Note: the PDK is modified. The flow below ran on IHP SG13G2 with a modified .lib file, in which the cells' delays, pin capacitances and power were randomly rescaled. The results are therefore not those of the original IHP SG13G2. The other PDK files (.lef, .gds, wire RC) are unchanged.

==> src/rtl/stage_sequencer_pkg.sv <==
// Shared definitions for the multicycle stage sequencer.
//   - stage_e: FSM state / stage_o encoding (the ALU compares against EXEC_STAGE)
//   - ITYPE_*: instruction format codes produced by decode
//   - fmt_ctrl_t / decode_fmt(): per-format operand strobes and writeback enable
package stage_sequencer_pkg;

  typedef enum logic [2:0] {
    StFetch     = 3'd0,
    StDecode    = 3'd1,
    StOperand   = 3'd2,
    StExecute   = 3'd3,
    StMemory    = 3'd4,
    StWriteback = 3'd5,
    StHalt      = 3'd7
  } stage_e;

  // Plain stage constants for blocks that decode stage_o without importing the enum.
  localparam logic [2:0] FETCH_STAGE  = 3'd0;
  localparam logic [2:0] DECODE_STAGE = 3'd1;
  localparam logic [2:0] OPER_STAGE   = 3'd2;
  localparam logic [2:0] EXEC_STAGE   = 3'd3;
  localparam logic [2:0] MEM_STAGE    = 3'd4;
  localparam logic [2:0] WB_STAGE     = 3'd5;
  localparam logic [2:0] HALT_STAGE   = 3'd7;

  // Instruction formats; any other code is illegal.
  localparam logic [4:0] ITYPE_R = 5'd0;
  localparam logic [4:0] ITYPE_I = 5'd1;
  localparam logic [4:0] ITYPE_S = 5'd2;
  localparam logic [4:0] ITYPE_B = 5'd3;
  localparam logic [4:0] ITYPE_U = 5'd4;
  localparam logic [4:0] ITYPE_J = 5'd5;

  typedef struct packed {
    logic legal;
    logic rd_a;
    logic rd_b;
    logic rd_pass;
    logic rf_we;
  } fmt_ctrl_t;

  function automatic fmt_ctrl_t decode_fmt(logic [4:0] itype);
    fmt_ctrl_t c;
    c = '0;
    case (itype)
      ITYPE_R: c = '{legal: 1'b1, rd_a: 1'b1, rd_b: 1'b1, rd_pass: 1'b0, rf_we: 1'b1};
      ITYPE_I: c = '{legal: 1'b1, rd_a: 1'b1, rd_b: 1'b1, rd_pass: 1'b0, rf_we: 1'b1};
      ITYPE_S: c = '{legal: 1'b1, rd_a: 1'b1, rd_b: 1'b1, rd_pass: 1'b1, rf_we: 1'b0};
      ITYPE_B: c = '{legal: 1'b1, rd_a: 1'b1, rd_b: 1'b1, rd_pass: 1'b0, rf_we: 1'b0};
      ITYPE_U: c = '{legal: 1'b1, rd_a: 1'b0, rd_b: 1'b0, rd_pass: 1'b1, rf_we: 1'b1};
      ITYPE_J: c = '{legal: 1'b1, rd_a: 1'b0, rd_b: 1'b0, rd_pass: 1'b1, rf_we: 1'b1};
      default: c = '0;
    endcase
    return c;
  endfunction

endpackage

==> src/rtl/stage_sequencer_mem_wait_timer.sv <==
// Memory wait timer shared by the instruction-fetch and data-access waits.
// Counts cycles a request has been pending without ack and flags expiry on the
// MEM_TIMEOUT-th such cycle.
//   clk        in  clock
//   reset      in  synchronous active-high reset
//   clear_i    in  return the count to zero (no request pending, or ack seen)
//   count_en_i in  request pending and not acked this cycle
//   expired_o  out this is the MEM_TIMEOUT-th unacked cycle (combinational)
module stage_sequencer_mem_wait_timer #(
  parameter int unsigned MEM_TIMEOUT = 255
) (
  input  logic clk,
  input  logic reset,
  input  logic clear_i,
  input  logic count_en_i,
  output logic expired_o
);

  localparam int unsigned CntW = $clog2(MEM_TIMEOUT + 1);
  localparam logic [CntW-1:0] LastCnt = CntW'(MEM_TIMEOUT - 1);

  logic [CntW-1:0] count_q, count_d;

  // count_q holds the number of unacked cycles already elapsed, so the cycle
  // seen with count_q == MEM_TIMEOUT-1 is the last one allowed.
  assign expired_o = count_en_i && (count_q == LastCnt);

  always_comb begin
    count_d = count_q;
    if (clear_i) begin
      count_d = '0;
    end else if (count_en_i && !expired_o) begin
      count_d = count_q + CntW'(1);
    end
  end

  always_ff @(posedge clk) begin
    if (reset) begin
      count_q <= '0;
    end else begin
      count_q <= count_d;
    end
  end

endmodule

==> src/rtl/stage_sequencer.sv <==
// Multicycle control FSM sequencing one instruction at a time through
// FETCH, DECODE, OPERAND, EXECUTE, [MEMORY], WRITEBACK. All outputs registered.
//   clk, reset      clock; synchronous active-high reset
//   run_i           start a new fetch when idle in FETCH
//   imem_ack_i      instruction memory ack (honoured only while imem_req_o=1)
//   dmem_ack_i      data memory ack (honoured only while dmem_req_o=1)
//   itype_i         instruction format from decode
//   is_mem_i        load/store flag from decode
//   stage_o         current stage (state register)
//   imem_req_o      instruction fetch request
//   dmem_req_o      data access request
//   ir_load_o       IR capture pulse (DECODE cycle)
//   readin_a_o      ALU operand-A latch strobe (OPERAND cycle)
//   readin_b_o      ALU operand-B latch strobe (OPERAND cycle)
//   readin_pass_o   ALU pass-through latch strobe (OPERAND cycle)
//   rf_we_o         register file write enable (WRITEBACK cycle)
//   pc_inc_o        PC advance pulse (WRITEBACK cycle)
//   illegal_o       sticky: unknown itype or unused stage reached
//   bus_err_o       sticky: memory request timed out
//   retired_o       completed-instruction count, wraps silently
module stage_sequencer
  import stage_sequencer_pkg::*;
#(
  parameter int unsigned MEM_TIMEOUT = 255,
  parameter int unsigned RET_W       = 32
) (
  input  logic             clk,
  input  logic             reset,
  input  logic             run_i,
  input  logic             imem_ack_i,
  input  logic             dmem_ack_i,
  input  logic [4:0]       itype_i,
  input  logic             is_mem_i,
  output logic [2:0]       stage_o,
  output logic             imem_req_o,
  output logic             dmem_req_o,
  output logic             ir_load_o,
  output logic             readin_a_o,
  output logic             readin_b_o,
  output logic             readin_pass_o,
  output logic             rf_we_o,
  output logic             pc_inc_o,
  output logic             illegal_o,
  output logic             bus_err_o,
  output logic [RET_W-1:0] retired_o
);

  stage_e           state_q, state_d;
  logic             imem_req_q, imem_req_d;
  logic             dmem_req_q, dmem_req_d;
  logic             ir_load_q, ir_load_d;
  logic             rd_a_q, rd_a_d;
  logic             rd_b_q, rd_b_d;
  logic             rd_pass_q, rd_pass_d;
  logic             rf_we_q, rf_we_d;
  logic             pc_inc_q, pc_inc_d;
  logic             illegal_q, illegal_d;
  logic             bus_err_q, bus_err_d;
  logic [RET_W-1:0] retired_q, retired_d;

  fmt_ctrl_t fmt;
  logic      req_pending;
  logic      ack_taken;
  logic      timer_expired;

  assign fmt = decode_fmt(itype_i);

  // Acks only count while their own request is up; stray acks are dropped here.
  assign req_pending = imem_req_q | dmem_req_q;
  assign ack_taken   = (imem_req_q & imem_ack_i) | (dmem_req_q & dmem_ack_i);

  stage_sequencer_mem_wait_timer #(
    .MEM_TIMEOUT(MEM_TIMEOUT)
  ) u_timer (
    .clk       (clk),
    .reset     (reset),
    .clear_i   (!req_pending || ack_taken),
    .count_en_i(req_pending && !ack_taken),
    .expired_o (timer_expired)
  );

  always_comb begin
    state_d    = state_q;
    imem_req_d = 1'b0;
    dmem_req_d = 1'b0;
    ir_load_d  = 1'b0;
    rd_a_d     = 1'b0;
    rd_b_d     = 1'b0;
    rd_pass_d  = 1'b0;
    rf_we_d    = 1'b0;
    pc_inc_d   = 1'b0;
    illegal_d  = illegal_q;
    bus_err_d  = bus_err_q;
    retired_d  = retired_q;

    case (state_q)
      StFetch: begin
        if (imem_req_q) begin
          // Ack is checked before expiry so a same-cycle ack wins.
          if (imem_ack_i) begin
            state_d   = StDecode;
            ir_load_d = 1'b1;
          end else if (timer_expired) begin
            bus_err_d = 1'b1;
            state_d   = StHalt;
          end else begin
            imem_req_d = 1'b1;
          end
        end else begin
          imem_req_d = run_i;
        end
      end

      StDecode: begin
        if (!fmt.legal) begin
          illegal_d = 1'b1;
          state_d   = StHalt;
        end else begin
          // Strobes are registered on entry so they cover exactly the OPERAND cycle.
          state_d   = StOperand;
          rd_a_d    = fmt.rd_a;
          rd_b_d    = fmt.rd_b;
          rd_pass_d = fmt.rd_pass;
        end
      end

      StOperand: begin
        state_d = StExecute;
      end

      StExecute: begin
        if (is_mem_i) begin
          state_d    = StMemory;
          dmem_req_d = 1'b1;
        end else begin
          state_d   = StWriteback;
          rf_we_d   = fmt.rf_we;
          pc_inc_d  = 1'b1;
          retired_d = retired_q + RET_W'(1);
        end
      end

      StMemory: begin
        if (dmem_req_q && dmem_ack_i) begin
          state_d   = StWriteback;
          rf_we_d   = fmt.rf_we;
          pc_inc_d  = 1'b1;
          retired_d = retired_q + RET_W'(1);
        end else if (timer_expired) begin
          bus_err_d = 1'b1;
          state_d   = StHalt;
        end else begin
          dmem_req_d = 1'b1;
        end
      end

      StWriteback: begin
        // Raising the next request on the way out keeps back-to-back issue at 5 cycles.
        state_d    = StFetch;
        imem_req_d = run_i;
      end

      StHalt: begin
        state_d = StHalt;
      end

      default: begin
        // Unused encoding (6): treat as corruption.
        state_d   = StHalt;
        illegal_d = 1'b1;
      end
    endcase
  end

  always_ff @(posedge clk) begin
    if (reset) begin
      state_q    <= StFetch;
      imem_req_q <= 1'b0;
      dmem_req_q <= 1'b0;
      ir_load_q  <= 1'b0;
      rd_a_q     <= 1'b0;
      rd_b_q     <= 1'b0;
      rd_pass_q  <= 1'b0;
      rf_we_q    <= 1'b0;
      pc_inc_q   <= 1'b0;
      illegal_q  <= 1'b0;
      bus_err_q  <= 1'b0;
      retired_q  <= '0;
    end else begin
      state_q    <= state_d;
      imem_req_q <= imem_req_d;
      dmem_req_q <= dmem_req_d;
      ir_load_q  <= ir_load_d;
      rd_a_q     <= rd_a_d;
      rd_b_q     <= rd_b_d;
      rd_pass_q  <= rd_pass_d;
      rf_we_q    <= rf_we_d;
      pc_inc_q   <= pc_inc_d;
      illegal_q  <= illegal_d;
      bus_err_q  <= bus_err_d;
      retired_q  <= retired_d;
    end
  end

  assign stage_o       = state_q;
  assign imem_req_o    = imem_req_q;
  assign dmem_req_o    = dmem_req_q;
  assign ir_load_o     = ir_load_q;
  assign readin_a_o    = rd_a_q;
  assign readin_b_o    = rd_b_q;
  assign readin_pass_o = rd_pass_q;
  assign rf_we_o       = rf_we_q;
  assign pc_inc_o      = pc_inc_q;
  assign illegal_o     = illegal_q;
  assign bus_err_o     = bus_err_q;
  assign retired_o     = retired_q;

endmodule

==> config.mk <==
export PLATFORM = ihp-sg13g2
export DESIGN_NAME = stage_sequencer
export DESIGN_NICKNAME = d
export VERILOG_FILES = /design/src/rtl/stage_sequencer_pkg.sv /design/src/rtl/stage_sequencer_mem_wait_timer.sv /design/src/rtl/stage_sequencer.sv
export SDC_FILE = /design/constraint.sdc
export NUM_CORES = 1
export LEC_CHECK = 0
export ABC_CLOCK_PERIOD_IN_PS = 1900
export BUFFER_PORTS_ARGS = -buffer_cell sg13g2_buf_2
export CAP_MARGIN = 20
export CELL_PAD_IN_SITES_DETAIL_PLACEMENT = 1
export CELL_PAD_IN_SITES_GLOBAL_PLACEMENT = 1
export CORE_ASPECT_RATIO = 1.2
export CORE_UTILIZATION = 48
export DETAILED_ROUTE_END_ITERATION = 12
export LIB_FILES = /design/modified/sg13g2_stdcell_typ_1p20V_25C.lib
export PLACE_DENSITY_LB_ADDON = 0.1
export SLEW_MARGIN = 25
export SYNTH_ARGS = -nofsm -noshare
export SYNTH_HDL_FRONTEND = slang
export SYNTH_SLANG_ARGS = --single-unit
==> constraint.sdc <==
create_clock -name clk -period 1.9 [get_ports clk]
set_input_delay 0.38 -clock clk [delete_from_list [all_inputs] [get_ports clk]]
set_output_delay 0.38 -clock clk [all_outputs]
set_load 0.05 [all_outputs]
==> ihp-sg13g2_excerpts/config.mk <==
# Excerpt of ihp-sg13g2/config.mk
# The design's config.mk overrides what is set with ?=.
export DONT_USE_CELLS += \
sg13g2_lgcp_1 \
sg13g2_sighold \
sg13g2_slgcp_1 \
sg13g2_dfrbp_2
export IO_PLACER_V ?= Metal2
export IO_PLACER_H ?= Metal3
export CORE_MARGIN ?= 17.5
export PLACE_DENSITY ?= 0.65
export MIN_ROUTING_LAYER    ?= Metal2
export MAX_ROUTING_LAYER    ?= Metal5
==> ihp-sg13g2_excerpts/tech.lef <==
# Excerpt of ihp-sg13g2/lef/sg13g2_tech.lef
LAYER Metal1
  TYPE ROUTING ;
  DIRECTION HORIZONTAL ;
  PITCH 0.42 ;
  WIDTH 0.16 ;
END Metal1
LAYER Metal2
  TYPE ROUTING ;
  DIRECTION VERTICAL ;
  PITCH 0.48 ;
  WIDTH 0.20 ;
END Metal2
LAYER Metal3
  TYPE ROUTING ;
  DIRECTION HORIZONTAL ;
  PITCH 0.42 ;
  WIDTH 0.20 ;
END Metal3
LAYER Metal4
  TYPE ROUTING ;
  DIRECTION VERTICAL ;
  PITCH 0.48 ;
  WIDTH 0.20 ;
END Metal4
LAYER Metal5
  TYPE ROUTING ;
  DIRECTION HORIZONTAL ;
  PITCH 0.42 ;
  WIDTH 0.20 ;
END Metal5
# Excerpt of ihp-sg13g2/lef/sg13g2_stdcell.lef
SITE CoreSite
  CLASS CORE ;
  SIZE 0.48 BY 3.78 ;
END CoreSite
==> ihp-sg13g2_excerpts/setRC.tcl <==
# Excerpt of ihp-sg13g2/setRC.tcl
# Resistance in kohm and capacitance in pF, per um of wire. Final timing uses extracted values instead.
set_layer_rc -layer Metal2 -resistance 2.53519E-03 -capacitance 1.69121E-04
set_layer_rc -layer Metal3 -resistance 1.54329E-03 -capacitance 1.82832E-04
set_layer_rc -layer Metal4 -resistance 6.31424E-04 -capacitance 1.66454E-04
set_layer_rc -layer Metal5 -resistance 6.84051E-04 -capacitance 8.57431E-05
set_wire_rc -signal -resistance 2.07259E-03 -capacitance 1.73072E-04
set_wire_rc -clock -resistance 2.48603E-03 -capacitance 1.44812E-04
==> ihp-sg13g2_excerpts/modified/cells.lib <==
/* modified .lib: these are not the original PDK's values */
/* Excerpt of the modified library that the flow read. Cells: for some kinds of gate, the type with
   the most instances after synthesis of the first run. Some cells of the worst setup path after
   synthesis of the first run are included. Some of that path's arcs have their delay table, with
   only the index points near the path's slews and loads. Where several tables fit an arc's edges,
   the slowest sets its delay; tables that set no delay on this path are left out. The other tables
   are samples, cut to their first index points. Everything else is left out. */
/* /design/modified/sg13g2_stdcell_typ_1p20V_25C.lib (modified) */
library (sg13g2_stdcell_typ_1p20V_25C) {
  delay_model : table_lookup;
  capacitive_load_unit (1,pf);
  leakage_power_unit : "1pW";
  time_unit : "1ns";
  voltage_unit : "1V";
  nom_voltage : 1.2;
  power_lut_template (POWER_7x7ds1) {
    variable_1 : input_transition_time;
    variable_2 : total_output_net_capacitance;
  }
  lu_table_template (TIMING_DELAY_7x7ds1) {
    variable_1 : input_net_transition;
    variable_2 : total_output_net_capacitance;
  }
  power_lut_template (passive_POWER_7x1ds1) {
    variable_1 : input_transition_time;
  }
  cell (sg13g2_a21o_1) {
    area : 12.7008;
    pin (X) {
      direction : "output";
      function : "((A1*A2)+B1)";
      max_capacitance : 0.3;
      timing () {
        related_pin : "B1";
        timing_sense : positive_unate;
        timing_type : combinational;
        when : "(A1 * !A2)";
        cell_fall (TIMING_DELAY_7x7ds1) {
          index_1 ("0.0186, 0.0966");
          index_2 ("0.001, 0.0234");
          values ( \
            "0.0621967, 0.10678", \
            "0.0845595, 0.129399" \
          );
        }
      }
    }
    pin (A1) {
      direction : "input";
      capacitance : 0.00239147;
    }
    pin (A2) {
      direction : "input";
      capacitance : 0.00247046;
    }
    pin (B1) {
      direction : "input";
      capacitance : 0.00231583;
    }
  }
  cell (sg13g2_a21oi_1) {
    area : 9.072;
    cell_leakage_power : 175.15;
    pin (Y) {
      direction : "output";
      function : "!((A1*A2)+B1)";
      max_capacitance : 0.3;
      timing () {
        related_pin : "A2";
        timing_sense : negative_unate;
        timing_type : combinational;
        cell_rise (TIMING_DELAY_7x7ds1) {
          index_1 ("0.0186, 0.0966, 0.174");
          index_2 ("0.001, 0.0234, 0.039");
          values ( \
            "0.0379124, 0.128651, 0.190991", \
            "0.0573559, 0.15155, 0.213986", \
            "0.0690938, 0.170758, 0.233796" \
          );
        }
      }
      internal_power () {
        related_pin : "B1";
        rise_power (POWER_7x7ds1) {
          index_1 ("0.0186, 0.0966, 0.174");
          index_2 ("0.001, 0.0234, 0.039");
          values ( \
            "0.00231502, 0.00277691, 0.0027343", \
            "0.00225366, 0.00252001, 0.00256959", \
            "0.00241263, 0.00244099, 0.00250241" \
          );
        }
      }
    }
    pin (A1) {
      direction : "input";
      capacitance : 0.00265225;
    }
    pin (A2) {
      direction : "input";
      capacitance : 0.00268355;
    }
    pin (B1) {
      direction : "input";
      capacitance : 0.0025329;
    }
  }
  cell (sg13g2_and2_1) {
    area : 9.072;
    cell_leakage_power : 154.123;
    pin (X) {
      direction : "output";
      function : "(A*B)";
      max_capacitance : 0.3;
      timing () {
        related_pin : "A";
        timing_sense : positive_unate;
        timing_type : combinational;
        cell_rise (TIMING_DELAY_7x7ds1) {
          index_1 ("0.0186, 0.0966, 0.174");
          index_2 ("0.001, 0.0234, 0.039");
          values ( \
            "0.0450823, 0.0918558, 0.121574", \
            "0.0669713, 0.114407, 0.144073", \
            "0.0813355, 0.129333, 0.159153" \
          );
        }
      }
    }
    pin (A) {
      direction : "input";
      capacitance : 0.00190692;
    }
    pin (B) {
      direction : "input";
      capacitance : 0.00190209;
    }
  }
  cell (sg13g2_buf_1) {
    area : 7.2576;
    cell_leakage_power : 168.785;
    pin (X) {
      direction : "output";
      function : "A";
      max_capacitance : 0.3;
    }
    pin (A) {
      direction : "input";
      capacitance : 0.00194652;
    }
  }
  cell (sg13g2_buf_4) {
    area : 14.5152;
    pin (X) {
      direction : "output";
      function : "A";
      max_capacitance : 1.2;
      timing () {
        related_pin : "A";
        timing_sense : positive_unate;
        timing_type : combinational;
        cell_fall (TIMING_DELAY_7x7ds1) {
          index_1 ("0.0186, 0.0966");
          index_2 ("0.001, 0.0936, 0.156");
          values ( \
            "0.0368423, 0.0747211, 0.0956148", \
            "0.0589086, 0.0973824, 0.118369" \
          );
        }
      }
    }
    pin (A) {
      direction : "input";
      capacitance : 0.00318385;
    }
  }
  cell (sg13g2_dfrbpq_1) {
    area : 48.9888;
    cell_leakage_power : 663.671;
    pin (Q) {
      direction : "output";
      function : "IQ";
      max_capacitance : 0.3;
      timing () {
        related_pin : "CLK";
        timing_sense : non_unate;
        timing_type : rising_edge;
        cell_rise (TIMING_DELAY_7x7ds1) {
          index_1 ("0.0186, 0.0966");
          index_2 ("0.0648, 0.108, 0.18");
          values ( \
            "0.269394, 0.365027, 0.524369", \
            "0.299717, 0.395414, 0.554857" \
          );
        }
      }
    }
    pin (CLK) {
      direction : "input";
      capacitance : 0.00252041;
      internal_power () {
        rise_power (passive_POWER_7x1ds1) {
          index_1 ("0.0186, 0.0966");
          values ( \
            "0.0113782, 0.0109803" \
          );
        }
      }
    }
    pin (D) {
      direction : "input";
      capacitance : 0.00129185;
    }
    pin (RESET_B) {
      direction : "input";
      capacitance : 0.00462886;
    }
    ff (IQ,IQN) {
      clear : "RESET_B'";
      clocked_on : "CLK";
      next_state : "D";
    }
  }
  cell (sg13g2_inv_1) {
    area : 5.4432;
    cell_leakage_power : 81.9042;
    pin (Y) {
      direction : "output";
      function : "!(A)";
      max_capacitance : 0.3;
      timing () {
        related_pin : "A";
        timing_sense : negative_unate;
        timing_type : combinational;
        cell_rise (TIMING_DELAY_7x7ds1) {
          index_1 ("0.0186, 0.0966");
          index_2 ("0.001, 0.0234, 0.039");
          values ( \
            "0.0195365, 0.0806521, 0.12173", \
            "0.0378417, 0.12101, 0.163725" \
          );
        }
      }
    }
    pin (A) {
      direction : "input";
      capacitance : 0.0031542;
    }
  }
  cell (sg13g2_mux2_1) {
    area : 18.144;
    cell_leakage_power : 214.315;
    pin (X) {
      direction : "output";
      function : "(!S*A0)+(S*A1)";
      max_capacitance : 0.3;
      timing () {
        related_pin : "A0";
        timing_sense : positive_unate;
        timing_type : combinational;
        cell_rise (TIMING_DELAY_7x7ds1) {
          index_1 ("0.0186, 0.0966");
          index_2 ("0.001, 0.0234");
          values ( \
            "0.0443246, 0.0839456", \
            "0.0642493, 0.104057" \
          );
        }
      }
    }
    pin (A0) {
      direction : "input";
      capacitance : 0.00230786;
    }
    pin (A1) {
      direction : "input";
      capacitance : 0.00239423;
    }
    pin (S) {
      direction : "input";
      capacitance : 0.00419176;
    }
  }
  cell (sg13g2_nand2_1) {
    area : 7.2576;
    cell_leakage_power : 108.869;
    pin (Y) {
      direction : "output";
      function : "!(A*B)";
      max_capacitance : 0.3;
    }
    pin (A) {
      direction : "input";
      capacitance : 0.00288593;
    }
    pin (B) {
      direction : "input";
      capacitance : 0.00297812;
    }
  }
  cell (sg13g2_nand3_1) {
    area : 9.072;
    pin (Y) {
      direction : "output";
      function : "!(A*B*C)";
      max_capacitance : 0.3;
      timing () {
        related_pin : "A";
        timing_sense : negative_unate;
        timing_type : combinational;
        cell_fall (TIMING_DELAY_7x7ds1) {
          index_1 ("0.0966, 0.174, 0.3294");
          index_2 ("0.001, 0.0234");
          values ( \
            "0.0534539, 0.167152", \
            "0.0659376, 0.194293", \
            "0.0832724, 0.239629" \
          );
        }
      }
    }
    pin (A) {
      direction : "input";
      capacitance : 0.00287977;
    }
    pin (B) {
      direction : "input";
      capacitance : 0.00300949;
    }
    pin (C) {
      direction : "input";
      capacitance : 0.00297917;
    }
  }
  cell (sg13g2_nor2_1) {
    area : 7.2576;
    cell_leakage_power : 71.3142;
    pin (Y) {
      direction : "output";
      function : "!(A+B)";
      max_capacitance : 0.3;
      timing () {
        related_pin : "A";
        timing_sense : negative_unate;
        timing_type : combinational;
        cell_rise (TIMING_DELAY_7x7ds1) {
          index_1 ("0.0186, 0.0966, 0.174");
          index_2 ("0.001, 0.0234");
          values ( \
            "0.0239103, 0.0985627", \
            "0.037398, 0.116303", \
            "0.0447268, 0.131782" \
          );
        }
      }
      internal_power () {
        related_pin : "B";
        rise_power (POWER_7x7ds1) {
          index_1 ("0.0186, 0.0966, 0.174");
          index_2 ("0.001, 0.0234, 0.039");
          values ( \
            "0.00315613, 0.00374646, 0.00375", \
            "0.00303827, 0.00338857, 0.00343876", \
            "0.00325599, 0.00335732, 0.00338422" \
          );
        }
      }
    }
    pin (A) {
      direction : "input";
      capacitance : 0.00264539;
    }
    pin (B) {
      direction : "input";
      capacitance : 0.00253958;
    }
  }
  cell (sg13g2_o21ai_1) {
    area : 9.072;
    cell_leakage_power : 146.902;
    pin (Y) {
      direction : "output";
      function : "!((A1+A2)*B1)";
      max_capacitance : 0.3;
      timing () {
        related_pin : "A1";
        timing_sense : negative_unate;
        timing_type : combinational;
        cell_rise (TIMING_DELAY_7x7ds1) {
          index_1 ("0.0186, 0.0966");
          index_2 ("0.001, 0.0234");
          values ( \
            "0.0581521, 0.194555", \
            "0.082953, 0.222748" \
          );
        }
      }
    }
    pin (A1) {
      direction : "input";
      capacitance : 0.00300068;
    }
    pin (A2) {
      direction : "input";
      capacitance : 0.00297313;
    }
    pin (B1) {
      direction : "input";
      capacitance : 0.00285657;
    }
  }
  cell (sg13g2_or3_2) {
    area : 14.5152;
    cell_leakage_power : 214.685;
    pin (X) {
      direction : "output";
      function : "(A+B+C)";
      max_capacitance : 0.6;
    }
    pin (A) {
      direction : "input";
      capacitance : 0.00232712;
    }
    pin (B) {
      direction : "input";
      capacitance : 0.00226939;
    }
    pin (C) {
      direction : "input";
      capacitance : 0.00215704;
    }
  }
  cell (sg13g2_or4_1) {
    area : 14.5152;
    pin (X) {
      direction : "output";
      function : "(A+B+C+D)";
      max_capacitance : 0.3;
      timing () {
        related_pin : "A";
        timing_sense : positive_unate;
        timing_type : combinational;
        cell_fall (TIMING_DELAY_7x7ds1) {
          index_1 ("0.0966, 0.174");
          index_2 ("0.001, 0.0234");
          values ( \
            "0.172133, 0.242559", \
            "0.187433, 0.258367" \
          );
        }
      }
      timing () {
        related_pin : "B";
        timing_sense : positive_unate;
        timing_type : combinational;
        cell_fall (TIMING_DELAY_7x7ds1) {
          index_1 ("0.0186, 0.0966, 0.174");
          index_2 ("0.001, 0.0234");
          values ( \
            "0.146873, 0.217289", \
            "0.168359, 0.238902", \
            "0.184402, 0.255439" \
          );
        }
      }
    }
    pin (A) {
      direction : "input";
      capacitance : 0.00232906;
    }
    pin (B) {
      direction : "input";
      capacitance : 0.00224744;
    }
    pin (C) {
      direction : "input";
      capacitance : 0.00221795;
    }
    pin (D) {
      direction : "input";
      capacitance : 0.00214406;
    }
  }
  cell (sg13g2_tiehi) {
    area : 7.2576;
    cell_leakage_power : 74.3246;
    pin (L_HI) {
      direction : "output";
      function : "1";
    }
  }
  cell (sg13g2_xnor2_1) {
    area : 14.5152;
    cell_leakage_power : 173.343;
    pin (Y) {
      direction : "output";
      function : "!(A^B)";
      max_capacitance : 0.3;
      timing () {
        related_pin : "A";
        timing_sense : non_unate;
        timing_type : combinational;
        cell_rise (TIMING_DELAY_7x7ds1) {
          index_1 ("0.0186, 0.0966");
          index_2 ("0.001, 0.0234");
          values ( \
            "0.0407971, 0.139811", \
            "0.0614534, 0.163937" \
          );
        }
      }
    }
    pin (A) {
      direction : "input";
      capacitance : 0.00556557;
    }
    pin (B) {
      direction : "input";
      capacitance : 0.00503743;
    }
  }
}
The following results are with the modified .lib, not the original.
The excerpt's cells in the synthesized netlist of the first run
{ "synth_cells_by_type": {"columns": ["cell_type", "count", "total_area_um2"], "rows": [
  ["dfrbpq_1", 52, 2547.4],
  ["nor2_1", 36, 261.3],
  ["a21oi_1", 25, 226.8],
  ["o21ai_1", 25, 226.8],
  ["nand2_1", 20, 145.2],
  ["inv_1", 19, 103.4],
  ["nand3_1", 14, 127.0],
  ["xnor2_1", 11, 159.7],
  ["buf_1", 7, 50.8],
  ["mux2_1", 5, 90.7],
  ["or3_2", 5, 72.6],
  ["and2_1", 5, 45.4],
  ["or4_1", 4, 58.1],
  ["a21o_1", 3, 38.1],
  ["buf_4", 2, 29.0],
  ["tiehi", 1, 7.3],
  ["other types (17)", 82, 941.6],
  ["all cells", 316, 5131.0]
]} }

Worst setup path after synthesis of the first run, arc by arc
Ideal clock, no wire load.
{ "synth_launch": {"path_kind": "reg-to-reg", "launch_clock_arrival_ns": 0.0000} }
{ "synth_arcs": {"columns": ["cell_type", "pins", "edges", "in_slew_ns", "fanout", "load_pF", "cell_delay_ns", "out_arrival_ns"], "rows": [
  ["dfrbpq_1", "CLK->Q", "rise->rise", 0.0000, 6, 0.0667, 0.2664, 0.2664],
  ["nand3_1", "A->Y", "rise->fall", 0.2214, 6, 0.0154, 0.1592, 0.4256],
  ["or4_1", "A->X", "fall->fall", 0.1354, 2, 0.0047, 0.1916, 0.6172],
  ["a21o_1", "B1->X", "fall->fall", 0.0388, 1, 0.0030, 0.0721, 0.6892],
  ["buf_4", "A->X", "fall->fall", 0.0196, 10, 0.0301, 0.0490, 0.7383],
  ["or4_1", "B->X", "fall->fall", 0.0222, 1, 0.0026, 0.1530, 0.8913],
  ["a21oi_1", "A2->Y", "fall->rise", 0.0335, 1, 0.0013, 0.0428, 0.9340]
]} }
{ "synth_capture": {"arrival_time_ns": 0.9340, "required_ns": 1.8056, "slack_ns": 0.8716} }

The following results are with the modified .lib, not the original.
==> results_tabular.tex, run 1 <==
\begin{tabular}{lr}
\hline
Metric & Value \\
\hline
\multicolumn{2}{l}{\textbf{Status}} \\
Status & finished, final reports clean \\
\multicolumn{2}{l}{\textbf{Floorplan}} \\
Starting Density & between 40\% and 50\% \\
Chip Width & between 100 and 150 um \\
Top-level I/O count & between 50 and 60 \\
Number of core rows & 29 \\
Die Ht & between 100 and 150 um \\
Well Taps & 0 \\
Standard cell core area & just over 10,000 sq um \\
Die outline area & approximately 19,000 sq um \\
\multicolumn{2}{l}{\textbf{Placed design}} \\
Number of buffer cells added on primary ports & 55 \\
Global placement routability congestion & 0.474 \\
Setup WS pre-CTS & about 750 ps \\
Dpl hpwl & between 8000 and 9000 um \\
Cell Count Post-Placement & between 400 and 500 \\
\multicolumn{2}{l}{\textbf{Timing}} \\
Hold violation total from the final report & 0 \\
Setup repair after global routing missed its margin & no \\
Total count of max-transition violations in the final report & 0 \\
Maximum achievable frequency & a little under 900 MHz \\
Min cycle time layout & between 1000 and 1500 ps \\
Setup tns final & 0 ps \\
Tightest slew margin relative to the limit & 88.3\% \\
Post-route worst setup slack & $\sim$770 ps \\
Pin slew with the least headroom to its limit & just under 300 ps \\
Count of final setup violators & 0 \\
Post-route clock period utilization & between 50\% and 60\% \\
Max-fanout violation count & 0 \\
Setup Skew & 2.44 ps \\
\multicolumn{2}{l}{\textbf{Final layout}} \\
Commonest cells after routing, fill and taps aside & 59 x sg13g2\_buf\_2, 52 x sg13g2\_dfrbpq\_1, 52 x sg13g2\_tiehi, 36 x sg13g2\_nor2\_1 \\
Most frequent standard cell in the layout excluding fill and tap cells & sg13g2\_buf\_2 \\
Inserted Diodes & 0 \\
Fraction of layout instances using a drive strength above 1 & roughly 17\% \\
Number of nets in the layout & 443 \\
Count of placed standard cells in the final layout, fillers left out & 434 \\
Fillcell total & about 720 \\
Area Growth Syn to Fin & 18.6\% \\
\multicolumn{2}{l}{\textbf{Setup path}} \\
Crit path buf inv count & 1 \\
Ordered list of cells on the worst path & nand3\_1 > or4\_1 > a21oi\_1 > buf\_1 > nand4\_1 > mux2\_1 \\
Critical Path Stages & 6 \\
Setup CP Type & flip-flop to flip-flop \\
Required time of the critical path & 1940 ps \\
Type of element launching the critical path & flip-flop \\
Launch instance of the worst register-to-register path & retired\_o[5] \\
Worst-path fanout max & 8 \\
CP endpoint kind & flip-flop \\
Kind of cell with the highest combined delay on the critical path & simple AND/OR/NAND/NOR gates \\
Worst R2R Setup Slack & about 770 ps \\
Critical path arrival & approximately 1200 ps \\
Count of cells along the worst register-to-register path & 6 \\
Worst path slowest cell & sg13g2\_or4\_1 \\
Endpoint of the worst register-to-register path & retired\_o[27] \\
Endpoint of the worst setup timing path & retired\_o[27] \\
Largest stage delay, worst path & 210 ps \\
CP startpoint & retired\_o[5] \\
\multicolumn{2}{l}{\textbf{Detailed routing}} \\
Residual DRC & 0 \\
Remaining antenna violation count after routing & 0 \\
Post-DR vias/cell & around 5.8 \\
Vias post-DR & between 2,000 and 3,000 \\
Routed length on Metal4 & about 180 um \\
Routed length per placed instance & $\sim$23 um \\
Routed wire length & 10,100 um \\
Detailed-routing iteration count for the pre-antenna-repair pass & 4 \\
Metal3 Wirelength & between 3000 and 4000 um \\
Metal2 Routed Length & between 6000 and 7000 um \\
Starting DRC count in detailed routing & 107 \\
\multicolumn{2}{l}{\textbf{Pwr}} \\
IR drop worst, VDD & 2.62 mV \\
Fraction of power spent switching nets & approximately 14\% \\
P\_leak & 311 nW \\
Clock network fraction of design power & 20.7\% \\
Share of power burned in combinational logic & 4.4\% \\
Pwr per Cell Area & 339 nW/um\^{}2 \\
Pint & around 1.8 mW \\
Switching pwr & 293 uW \\
Flop pwr share & 74.9\% \\
\multicolumn{2}{l}{\textbf{Logic synthesis}} \\
Number of warning messages in the yosys log & 1 \\
Number of flip-flops and latches in the synthesized netlist & between 50 and 60 \\
Netlist cell types & 33 \\
Post-synthesis average cell area & roughly 16 sq um \\
Most common flop cell mapped by yosys & sg13g2\_dfrbpq\_1 \\
Sequential-to-total area share from yosys stat & 49.6\% \\
Synthesized instance count & around 320 \\
Cell area after technology mapping & 5130 sq um \\
\multicolumn{2}{l}{\textbf{CTS}} \\
Deepest clock path buffer count & 2 \\
Clock Latency Late Sink & $\sim$130 ps \\
CTS resizes & 0 \\
Number of clock buffers inserted by TritonCTS & 9 \\
Number of hold buffers added after CTS & 0 \\
Post-CTS Repair Setup Buffers & 0 \\
Clock tree from TritonCTS & built \\
Clock root buffer master & sg13g2\_buf\_4 \\
CTS clk-pin slew, worst paths & 30 ps \\
H-tree Lvls & 3 \\
Clock net sink count & between 50 and 60 \\
\multicolumn{2}{l}{\textbf{Job}} \\
Maximum Capacitance Violations & 0 \\
\multicolumn{2}{l}{\textbf{Global routing}} \\
Vias in the first global route & roughly 2,600 \\
Number of antenna violations at the first check in global routing & 0 \\
Maximum number of pins on one net before global-route repair & 9 \\
Global-route congestion overflow total & 0 \\
Total Routing Usage GR & 7.55\% \\
First-pass GRT wire length & roughly 16,000 um \\
\multicolumn{2}{l}{\textbf{Worst hold path}} \\
Worst min path class & flip-flop to flip-flop \\
\hline
\end{tabular}
[cell usage after synthesis (all sizes together) (5+ instances only)]
master	number	area, sq um
dfrbpq	52	2550
nor2	36	261
a21oi	26	241
o21ai	25	227
nand2	20	145
inv	19	103
nand3	14	127
nand4	14	152
buf	13	160
nor3	12	109
xnor2	11	160
or3	9	123
nand3b	8	102
nor2b	8	72.6
nor4	8	87.1
and2	5	45.4
mux2	5	90.7
or2	5	47.2
xor2	5	72.6
[worst min-delay path by stage]
stage / from / to / slack, ps / cells past startpoint
2_1_floorplan: u_timer.count_q[0] / u_timer.count_q[0] / 210 / 1
3_3_place_gp: bus_err_o / bus_err_o / 220 / 2
3_5_place_dp: illegal_o / illegal_o / 220 / 2
4_1_cts: illegal_o / illegal_o / 230 / 2
5_1_grt: illegal_o / illegal_o / 240 / 2
6_report: illegal_o / illegal_o / 230 / 2
[area by class of cell]
cell class | count | area [sq um] | area share (%)
tie cells | 52 | 377 | 6.20
repair buffers | 68 | 593 | 9.75
inverters | 19 | 103 | 1.70
multi-input cells | 230 | 2300 | 37.8
clock buffers | 13 | 167 | 2.74
flip-flops and latches | 52 | 2550 | 41.8
[power groups by stage]
stage	Sequential (mW)	Clock, mW	Combinational [mW]
floorplan	1.57	0	0.0565
global placement	1.56	0	0.0889
detailed placement	1.56	0	0.0899
CTS	1.55	0.444	0.0906
global route	1.55	0.486	0.103
finish	1.55	0.428	0.0913
[registers in the layout (all words and copies together), names as in the netlist]
signal	count
readin_pass_o	1
retired_o	32
ir_load_o	1
bus_err_o	1
imem_req_o	1
stage_o	3
u_timer.count_q	8
illegal_o	1
dmem_req_o	1
pc_inc_o	1
rf_we_o	1
readin_a_o	1
[cells by family after synthesis]
group / count (synthesis) / synth area share (%)
AOI/OAI and AO/OA: 61 / 11.6
xor gates and xnor gates: 16 / 4.53
buffers and inverters: 33 / 5.41
DFF: 52 / 49.6
muxes: 5 / 1.77
other: 1 / 0.141
and+or+nand+nor: 148 / 26.9
[worst register-to-register path, stage delays in order, from the launching register on]
cell and delay [ps]:
sg13g2_dfrbpq_1 190, sg13g2_nand3_1 180, sg13g2_or4_1 210, sg13g2_a21oi_1 140, sg13g2_buf_1 120, sg13g2_nand4_1 120
sg13g2_mux2_1 90
[per-stage QoR]
stage          hold WS (ps)  instance area [sq um]  util, %  power, mW
2_1_floorplan           205                   5500        -       1.63
5_1_grt                 240                   6090     59.0       2.14
6_report                226                   6090     59.0       2.07
3_5_place_dp            223                   5920     57.4       1.65
3_3_place_gp            216                   5920     57.4       1.65
4_1_cts                 230                   6090     59.0       2.08
[metal layers]
layer / track usage, % / vias to the layer above / part of all wire, %
Metal5: 0 / - / 0
Metal4: 0 / 0 / 1.8
Metal3: 9.88 / 32 / 37
Metal2: 21.5 / 1138 / 61
Metal1: - / 1330 / -
(Power assumes the default switching activity.)
==> inputs of run 2 (changes only) <==
--- a/config.mk
+++ b/config.mk
@@ -5,13 +5,13 @@
 export SDC_FILE = /design/constraint.sdc
 export NUM_CORES = 1
 export LEC_CHECK = 0
-export ABC_CLOCK_PERIOD_IN_PS = 1900
+export ABC_CLOCK_PERIOD_IN_PS = 1050
 export BUFFER_PORTS_ARGS = -buffer_cell sg13g2_buf_2
 export CAP_MARGIN = 20
 export CELL_PAD_IN_SITES_DETAIL_PLACEMENT = 1
 export CELL_PAD_IN_SITES_GLOBAL_PLACEMENT = 1
 export CORE_ASPECT_RATIO = 1.2
-export CORE_UTILIZATION = 48
+export CORE_UTILIZATION = 44
 export DETAILED_ROUTE_END_ITERATION = 12
 export LIB_FILES = /design/modified/sg13g2_stdcell_typ_1p20V_25C.lib
 export PLACE_DENSITY_LB_ADDON = 0.1
==> constraint.sdc (replaced) <==
create_clock -name clk -period 1.05 [get_ports clk]
set_input_delay 0.21 -clock clk [delete_from_list [all_inputs] [get_ports clk]]
set_output_delay 0.21 -clock clk [all_outputs]
set_load 0.05 [all_outputs]
The following results are with the modified .lib, not the original.
==> run 2 against run 1 <==
Compared with the run above:
- design area up 1.8%
- register-to-register slack worse by 670 ps
- worst hold slack worse by 57 ps
- clock-buffer cell count unchanged
- highest routed layer unchanged
==> results_tabular.tex, run 2 (same netlist as run 1, synthesis figures left out) <==
\begin{tabular}{lr}
\hline
Metric & Value \\
\hline
\multicolumn{2}{l}{\textbf{Detailed routing}} \\
Metal2 Routed Length & 5970 um (was 6170 um) \\
Routed wire length & 10,200 um (was 10,100 um) \\
Vias post-DR & 2,567 (was 2,500) \\
Remaining antenna violation count after routing & 0 (unchanged) \\
Residual DRC & 0 (unchanged) \\
Detailed-routing iteration count for the pre-antenna-repair pass & 4 (unchanged) \\
Routed length on Metal4 & 274 um (was 180 um) \\
Metal3 Wirelength & 3970 um (was 3730 um) \\
Routed length per placed instance & 22.8 um (was 23.2 um) \\
Post-DR vias/cell & 5.72 (was 5.76) \\
Starting DRC count in detailed routing & 176 (was 107) \\
\multicolumn{2}{l}{\textbf{Global routing}} \\
Total Routing Usage GR & 7.16\% (was 7.55\%) \\
Grt Metal4 use & 0\% (unchanged) \\
Maximum number of pins on one net before global-route repair & 9 (unchanged) \\
Vias in the first global route & 2,670 (was 2,587) \\
Number of antenna violations at the first check in global routing & 0 (unchanged) \\
Global routing usage on Metal2 & 20.0\% (was 21.5\%) \\
Most Used Layer, Global Route & Metal2 (unchanged) \\
Metal3 usage in global routing & 9.77\% (was 9.88\%) \\
Global-route congestion overflow total & 0 (unchanged) \\
First-pass GRT wire length & 16,800 um (was 16,300 um) \\
\multicolumn{2}{l}{\textbf{CTS}} \\
Deepest clock path buffer count & 2 (unchanged) \\
H-tree Lvls & 3 (unchanged) \\
Post-CTS Repair Setup Buffers & 0 (unchanged) \\
CTS clk-pin slew, worst paths & 30 ps (about the same) \\
Clock Latency Late Sink & 130 ps (about the same) \\
Number of clock buffers inserted by TritonCTS & 9 (unchanged) \\
Clock tree from TritonCTS & built (unchanged) \\
Clock root buffer master & sg13g2\_buf\_4 (unchanged) \\
CTS resizes & 0 (unchanged) \\
Number of hold buffers added after CTS & 0 (unchanged) \\
Clock net sink count & 52 (unchanged) \\
\multicolumn{2}{l}{\textbf{Worst hold path}} \\
Worst min path class & primary input to flip-flop (was flip-flop to flip-flop) \\
HP Start & itype\_i[2] (was illegal\_o) \\
\multicolumn{2}{l}{\textbf{Setup path}} \\
Worst-path fanout max & 8 (unchanged) \\
Required time of the critical path & 1080 ps (was 1940 ps) \\
CP startpoint & retired\_o[3] (was retired\_o[5]) \\
Worst path slowest cell & sg13g2\_dfrbpq\_1 (was sg13g2\_or4\_1) \\
Setup CP Type & flip-flop to flip-flop (unchanged) \\
Crit path buf inv count & 1 (unchanged) \\
Critical path arrival & 980 ps (was 1170 ps) \\
Kind of cell with the highest combined delay on the critical path & simple AND/OR/NAND/NOR gates (unchanged) \\
Type of element launching the critical path & flip-flop (unchanged) \\
CP endpoint kind & flip-flop (unchanged) \\
Launch instance of the worst register-to-register path & retired\_o[3] (was retired\_o[5]) \\
Ordered list of cells on the worst path & nand4\_1 > or4\_1 > a21o\_1 > buf\_2 > or3\_2 > a21oi\_1 (was nand3\_1 > or4\_1 > a21oi\_1 > buf\_1 > nand4\_1 > mux2\_1) \\
Largest stage delay, worst path & 190 ps (was 210 ps) \\
\multicolumn{2}{l}{\textbf{Floorplan}} \\
Standard cell core area & 11,100 sq um (was 10,300 sq um) \\
Die outline area & 20,500 sq um (was 19,200 sq um) \\
Die Ht & 153 um (was 148 um) \\
Well Taps & 0 (unchanged) \\
Top-level I/O count & 56 (unchanged) \\
Number of core rows & 30 (was 29) \\
Chip Width & 134 um (was 129 um) \\
Starting Density & 46.2\% (was 49.8\%) \\
\multicolumn{2}{l}{\textbf{Timing}} \\
Post-route clock period utilization & 90.9\% (was 59.6\%) \\
Setup repair after global routing missed its margin & no (unchanged) \\
Maximum achievable frequency & 1050 MHz (was 884 MHz) \\
Hold violation total from the final report & 0 (unchanged) \\
Smallest hold slack & 169 ps (was 226 ps) \\
Count of final setup violators & 0 (unchanged) \\
Max-fanout violation count & 0 (unchanged) \\
Setup tns final & 0 ps (unchanged) \\
Min cycle time layout & 955 ps (was 1130 ps) \\
Total count of max-transition violations in the final report & 0 (unchanged) \\
Pin slew with the least headroom to its limit & 231 ps (was 294 ps) \\
Tightest slew margin relative to the limit & 90.8\% (was 88.3\%) \\
Setup Skew & 3.46 ps (was 2.44 ps) \\
\multicolumn{2}{l}{\textbf{Placed design}} \\
Dpl hpwl & 8140 um (was 8020 um) \\
Global placement routability congestion & 0.484 (was 0.474) \\
Placed cell area & 6030 sq um (was 5920 sq um) \\
Number of buffer cells added on primary ports & 55 (unchanged) \\
\multicolumn{2}{l}{\textbf{Final layout}} \\
Max reg flops & 32 (unchanged) \\
Most frequent standard cell in the layout excluding fill and tap cells & sg13g2\_buf\_2 (unchanged) \\
Post-Layout Inst Area & 6200 sq um (was 6090 sq um) \\
Area Growth Syn to Fin & 20.8\% (was 18.6\%) \\
Inserted Diodes & 0 (unchanged) \\
Number of nets in the layout & 458 (was 443) \\
Commonest cells after routing, fill and taps aside & 60 x sg13g2\_buf\_2, 52 x sg13g2\_dfrbpq\_1, 52 x sg13g2\_tiehi, 36 x sg13g2\_nor2\_1, 27 x sg13g2\_buf\_1 (was 59 x sg13g2\_buf\_2, 52 x sg13g2\_dfrbpq\_1, 52 x sg13g2\_tiehi, 36 x sg13g2\_nor2\_1) \\
Fraction of layout instances using a drive strength above 1 & 16.9\% (was 17.3\%) \\
\multicolumn{2}{l}{\textbf{Pwr}} \\
IR drop worst, VDD & 5.13 mV (was 2.62 mV) \\
Pwr per Cell Area & 603 nW/um\^{}2 (was 339 nW/um\^{}2) \\
P\_leak & 364 nW (was 311 nW) \\
\multicolumn{2}{l}{\textbf{Status}} \\
Status & finished, final reports clean (unchanged) \\
\multicolumn{2}{l}{\textbf{Job}} \\
Maximum Capacitance Violations & 0 (unchanged) \\
\hline
\end{tabular}
[run 2: cell types whose count changed in the layout (fill, tap and decap cells not counted)]
cell,previous run,this run
sg13g2_buf_1,13,27
sg13g2_buf_2,59,60
[run 2: worst paths after layout]
kind	endpoint	slack (ps)	cells past startpoint
max reg2reg	retired_o[30]	100	6
min reg2reg	illegal_o	220	2
max	retired_o[30]	100	6
min	readin_a_o	170	2
[run 2: final cells by class]
cell class / count / area (sq um)
Sequential cell: 52 / 2550
Clock buffer: 13 / 167
Tie cell: 52 / 377
Timing Repair Buffer: 83 / 704
Fill cell: 794 / 4910
Inverter: 19 / 103
Multi-Input combinational cell: 230 / 2300
[run 2: per-stage QoR]
stage / cells / setup slack [ps] / utilization, % / power [mW]
after floorplan: 367 / 21.6 / - / 2.94
after global placement: 436 / 128 / 54.3 / 2.98
after detailed placement: 436 / 106 / 54.3 / 2.99
after CTS: 449 / 96.4 / 55.8 / 3.77
after global routing: 449 / 17.6 / 55.8 / 3.88
final: 449 / 95.5 / 55.8 / 3.74
[run 2: metal layers]
metal / vias to the layer above / share of wire [%]
Metal1: 1365 / -
Metal2: 1150 / 58
Metal3: 52 / 39
Metal4: 0 / 2.7
Metal5: - / 0
[run 2: power by group]
part | internal, mW | total (mW) | switching, mW
clock | 0.363 | 0.771 | 0.408
combinational | 0.0585 | 0.169 | 0.110
sequential | 2.79 | 2.80 | 0.0111
total | 3.21 | 3.74 | 0.529
